$ cat src/rtl/alu_pkg.sv
// Shared ALU definitions: opcodes, writeback destination codes and the
// result-stage state encoding.
package alu_pkg;

    localparam logic [4:0] OP_ADD = 5'b00000;
    localparam logic [4:0] OP_SUB = 5'b00001;
    localparam logic [4:0] OP_MUL = 5'b00010;
    localparam logic [4:0] OP_DIV = 5'b00011;
    localparam logic [4:0] OP_AND = 5'b00100;
    localparam logic [4:0] OP_OR  = 5'b00101;
    localparam logic [4:0] OP_SHL = 5'b00110;
    localparam logic [4:0] OP_SHR = 5'b00111;

    typedef enum logic [1:0] {
        WB_NONE = 2'b00,
        WB_GP   = 2'b01,
        WB_LO   = 2'b10,
        WB_HI   = 2'b11
    } wb_dest_t;

    typedef enum logic [1:0] {
        ST_IDLE,
        ST_WB_LO,
        ST_WB_HI
    } wb_state_t;

endpackage

$ cat src/rtl/alu_flags.sv
// Zero/negative condition flags of an ALU result; narrow ops look only at
// the low WIDTH bits.
module alu_flags #(
    parameter int unsigned WIDTH = 32
) (
    input  logic [2*WIDTH-1:0] result,
    input  logic               wide,
    output logic               zero,
    output logic               neg
);

    always_comb begin
        zero = 1'b0;
        neg  = 1'b0;
        if (wide) begin
            zero = (result == '0);
            neg  = result[2*WIDTH-1];
        end else begin
            zero = (result[WIDTH-1:0] == '0);
            neg  = result[WIDTH-1];
        end
    end

endmodule

$ cat src/rtl/alu_result_stage.sv
// Captures the ALU result, computes flags and writes it back over the
// datapath bus in one (narrow) or two (mul/div: LO then HI) handshaked beats.
module alu_result_stage
    import alu_pkg::*;
#(
    parameter int unsigned WIDTH   = 32,
    parameter logic [4:0]  MUL_SEL = OP_MUL,
    parameter logic [4:0]  DIV_SEL = OP_DIV
) (
    input  logic               Clock,
    input  logic               Clear,
    input  logic               Zin,
    input  logic [4:0]         Control,
    input  logic [2*WIDTH-1:0] reg_C,
    input  logic               wb_ready,
    output logic [WIDTH-1:0]   bus_out,
    output logic               bus_valid,
    output logic [1:0]         wb_dest,
    output logic               busy,
    output logic               flag_zero,
    output logic               flag_neg,
    output logic               overrun
);

    wb_state_t        state, state_next;
    logic [WIDTH-1:0] z_lo, z_hi;
    logic             wide;
    logic             in_wide;
    logic             new_zero, new_neg;
    logic             final_accept;
    logic             capture;

    assign in_wide = (Control == MUL_SEL) || (Control == DIV_SEL);

    alu_flags #(.WIDTH(WIDTH)) u_flags (
        .result (reg_C),
        .wide   (in_wide),
        .zero   (new_zero),
        .neg    (new_neg)
    );

    // A capture is allowed when idle or on the cycle the last beat is taken,
    // which lets back-to-back results stream without an IDLE bubble.
    assign final_accept = wb_ready &&
                          ((state == ST_WB_HI) || (state == ST_WB_LO && !wide));
    assign capture      = Zin && ((state == ST_IDLE) || final_accept);

    always_ff @(posedge Clock) begin
        if (Clear) begin
            state     <= ST_IDLE;
            z_lo      <= '0;
            z_hi      <= '0;
            wide      <= 1'b0;
            flag_zero <= 1'b0;
            flag_neg  <= 1'b0;
            overrun   <= 1'b0;
        end else begin
            state <= state_next;
            if (capture) begin
                z_lo      <= reg_C[WIDTH-1:0];
                z_hi      <= reg_C[2*WIDTH-1:WIDTH];
                wide      <= in_wide;
                flag_zero <= new_zero;
                flag_neg  <= new_neg;
            end else if (Zin) begin
                overrun <= 1'b1;
            end
        end
    end

    always_comb begin
        state_next = state;
        if (capture) begin
            state_next = ST_WB_LO;
        end else begin
            unique case (state)
                ST_IDLE:  state_next = ST_IDLE;
                ST_WB_LO: if (wb_ready) state_next = wide ? ST_WB_HI : ST_IDLE;
                ST_WB_HI: if (wb_ready) state_next = ST_IDLE;
                default:  state_next = ST_IDLE;
            endcase
        end
    end

    always_comb begin
        bus_out   = '0;
        bus_valid = 1'b0;
        wb_dest   = WB_NONE;
        busy      = 1'b0;
        unique case (state)
            ST_WB_LO: begin
                bus_out   = z_lo;
                bus_valid = 1'b1;
                wb_dest   = wide ? WB_LO : WB_GP;
                busy      = 1'b1;
            end
            ST_WB_HI: begin
                bus_out   = z_hi;
                bus_valid = 1'b1;
                wb_dest   = WB_HI;
                busy      = 1'b1;
            end
            default: ;
        endcase
    end

endmodule

$ cat config.mk
export PLATFORM = asap7
export DESIGN_NAME = alu_result_stage
export DESIGN_NICKNAME = d
export VERILOG_FILES = /design/src/rtl/alu_pkg.sv /design/src/rtl/alu_flags.sv /design/src/rtl/alu_result_stage.sv
export SDC_FILE = /design/constraint.sdc
export NUM_CORES = 1
export LEC_CHECK = 0
export BUFFER_PORTS_ARGS = -buffer_cell BUFx4_ASAP7_75t_R
export CORE_ASPECT_RATIO = 0.8
export CORE_MARGIN = 2
export CORE_UTILIZATION = 59
export CORNER = WC
export CTS_BUF_LIST = BUFx4_ASAP7_75t_R
export CTS_CLUSTER_DIAMETER = 5
export CTS_CLUSTER_SIZE = 16
export DETAILED_ROUTE_END_ITERATION = 10
export PLACE_DENSITY_LB_ADDON = 0.1
export SLEW_MARGIN = 10
export SYNTH_ARGS = -nofsm -noshare
export SYNTH_HDL_FRONTEND = slang
export SYNTH_SLANG_ARGS = --single-unit
$ cat constraint.sdc
# times in ps, capacitances in fF
create_clock -name Clock -period 1185 [get_ports Clock]
set_input_delay 118.5 -clock Clock [delete_from_list [all_inputs] [get_ports Clock]]
set_output_delay 118.5 -clock Clock [all_outputs]
set_load 1 [all_outputs]
==> impl_summary.md <==
Layout
Leaving out fill and tap cells, the most frequent cell in the layout is BUFx4. The top cell types in the final layout, fill and taps aside, are BUFx4, DFFHQNx1, NAND2x1. Measured on the finished design, the core utilization comes to 0.7005. The total number of nets in the final design is 486. Of the cells placed in the final design, the portion with a size suffix greater than 1 is 0.4976.

The cell area after layout is slightly below 60 sq um. The post-layout instance count excluding filler cells is 478. The diode insertion count for antenna repair is 0. The synthesis-to-layout area growth is 15.08%.

Clock network
TritonCTS built the clock tree. The number of resized instances in the post-cts repair step is 0. The number of sinks on the clock net is 70. Clock-pin slew was measured on the worst setup and hold paths at roughly 33 ps. CTS placed an instance of BUFx4 at the clock tree root. Clock tree synthesis inserted a total of 9 buffers. The depth of the CTS H-tree is 3. The cts-stage hold buffer count is 0. The maximum number of buffers from clock root to sink is 2.

Once the clock tree was built, the setup fixing pass inserted 0 buffers. For the worst-skew pair, the clock arrives at the later sink with an insertion delay of between 80 and 90 ps.

Timing
The final hold violation count was 0. For the pin with the worst max-slew slack, the measured transition is 261.9 ps. The slack of the critical path is 463.0 ps.

The worst hold slack is 59.29 ps. Subtracting the final worst setup slack from the clock period gives around 720 ps. The final-layout setup total negative slack is 0 ps. The share of the cycle needed by the critical path after routing is 0.6093.

The final count of pins violating max slew is 0. On the final layout, the worst clock skew is 5.452 ps. Setup violations remaining at the end of the flow were counted as 0. Setup repair after global routing left no endpoint under its margin. The headroom to the max-slew limit is 0.1815. Derived from the worst setup path, the maximum achievable clock frequency is ~1.4 GHz.

Detailed routing
The detail route stage leaves a number of antenna-violating nets equal to 0. The number of search-and-repair iterations in the first detailed-routing pass is 4. After detailed routing, the average wire length per cell comes to 2.360 um. For this block, the via count after detailed routing is roughly 3,600. For this block, the initial DRC count from the detailed router was 78. The per-cell via count in the routed design is 7.456. In the routed design, unresolved DRC markers number 0. Summed over all layers, the routed wires come to around 1100 um.

Placement
The number of placed instances, taps included, is 460. After detailed placement, the total cell area comes to 56.63 sq um. At the end of routability-driven placement, the weighted congestion stood at around 0.57. The port buffer count is between 100 and 150. Detailed placement finished with a half-perimeter wire length of 835.3 um. The setup slack after placement is 561.4 ps.

Synth
The cell count after synthesis is 380. The synthesized netlist contains 22 unique library cells. The average instance in the mapped netlist occupies around 0.13 sq um. After synthesis the cells add up to roughly 50 sq um. The synthesized net count is 453. After synthesis the netlist holds a flip-flop and latch count of 70.

For this run, the number of Yosys warnings is 1. For this run, the register share of the synthesized area comes to 0.4014.

GRT
Summed over all layers, the global routing overflow is 0. Entering global routing, the biggest net connects between 70 and 80 pins. The wire length of the first global-routing pass is 1768 um. The total routing resource utilization after global routing is 0.07713.

The number of global-route vias before repair came to around 3,300.

Floorplanning
Measured along the x axis, the die boundary spans around 14 um. The die height is roughly 12 um. The count of pins on the block boundary is 112. The die covers about 180 sq um. The site row count is 30. The total area inside the core boundary comes to approximately 84 sq um. The starting density of the core is 0.6087.

Hold path
The cell depth of the worst min-delay path is 2. In this run the most critical hold path is launched from Clear. The worst hold path terminates at overrun. In this run the worst hold path is classified as in2reg.

Critical path
The worst register-to-register path has a depth of 6. STA classifies the critical path startpoint as a flop. Setup slack on the worst reg-to-reg path comes out at between 500 and 600 ps. The sort of element at the end of the critical path is a primary output.

The required time at the endpoint of the critical path is between 1000 and 1500 ps. The startpoint identified for the worst register-to-register timing path is state[1]. The type of the setup path with the least slack is reg2out. The biggest fanout along the worst timing path is 24.

The data arrival time at the worst-slack endpoint is about 600 ps. The capturing point of the worst reg2reg path is z_hi[8].

Power
The worst vdd rail ir drop is approximately 800 uV. Summing internal, switching and leakage power gives around 0.12 mW. The areal power density over the cells is 2086 nW/um^2.

The reported leakage power is 750.8 nW.

Outcome
The flow ran to the end, and the final reports show no timing, DRC or antenna violations.

Flow run
The max-capacitance violation count is 0.
-- registers in the layout (all words and copies together) (netlist names) --
name / cells
state: 2
overrun: 1
z_lo: 32
flag_neg: 1
flag_zero: 1
wide: 1
z_hi: 32
-- kinds of logic (layout without fill, tap and decap cells) --
logic type      Yosys count  in the layout  synth area share
compound gates          107            107            0.2632
buf+inv                 105            143            0.1580
flops                    70             70            0.4014
simple gates             98             98            0.1775
-- worst max path at each step --
stage	startpoint	to	depth (start not counted)	slack (ps)
floorplan	state[0]	busy	6	755
global placement	wb_ready	z_lo[3]	6	562
detailed placement	wb_ready	z_lo[2]	6	561
CTS	state[1]	bus_out[6]	4	467
global route	state[0]	bus_out[12]	5	438
finish	state[1]	bus_out[13]	4	463
-- layout make-up --
| type | instances | area [sq um] |
|---|---|---|
| clock inverter | 5 | 0.3353 |
| inverter | 11 | 0.4957 |
| clock buffer | 11 | 1.123 |
| fill | 467 | 25.02 |
| timing repair buffer | 116 | 12.00 |
| sequential | 70 | 20.41 |
| multi-input combinational | 205 | 22.41 |
| tap | 60 | 1.750 |
-- synthesized netlist by cell type --
library cell  number  area [sq um]
AND2x2             2        0.1750
AND3x1             2        0.1750
AO21x1             1       0.08748
AO21x2             1        0.1021
AOI211x1           1        0.1750
BUFx12f            3        0.7873
BUFx2             86         6.269
BUFx3              4        0.3499
BUFx6f             1        0.1458
DFFHQNx1          70         20.41
INVx1             11        0.4811
NAND2x1           67         5.861
NAND2x2            1        0.1458
NOR2x1             2        0.1750
OA211x2           66         7.698
OA21x2             3        0.3062
OAI21x1            3        0.3499
OAI22x1           32         4.666
OR2x2              2        0.1750
OR3x1              2        0.1750
OR4x1             13         1.327
OR5x1              7        0.8165
-- worst max-delay path: stages, from the launching register on --
cell and delay (ps):
DFFHQNx1 104, NAND2x1 125, BUFx2 164, OAI22x1 49
BUFx4 56
-- per-layer routing --
layer	global-route usage	wire, um	vias to the layer above
M1	-	-	1361
M2	0.1645	413	1877
M3	0.1419	503	247
M4	0.03762	127	77
M5	0.03495	83	2
M6	0	0	0
M7	0	0	-
-- power by group --
part	internal, mW	leakage [nW]	switching (mW)
logic	0.0142	530	0.0102
clock network	0.0141	22.7	0.0187
registers	0.0603	198	0.00379
Note: power is estimated with default switching activity, not from simulation.
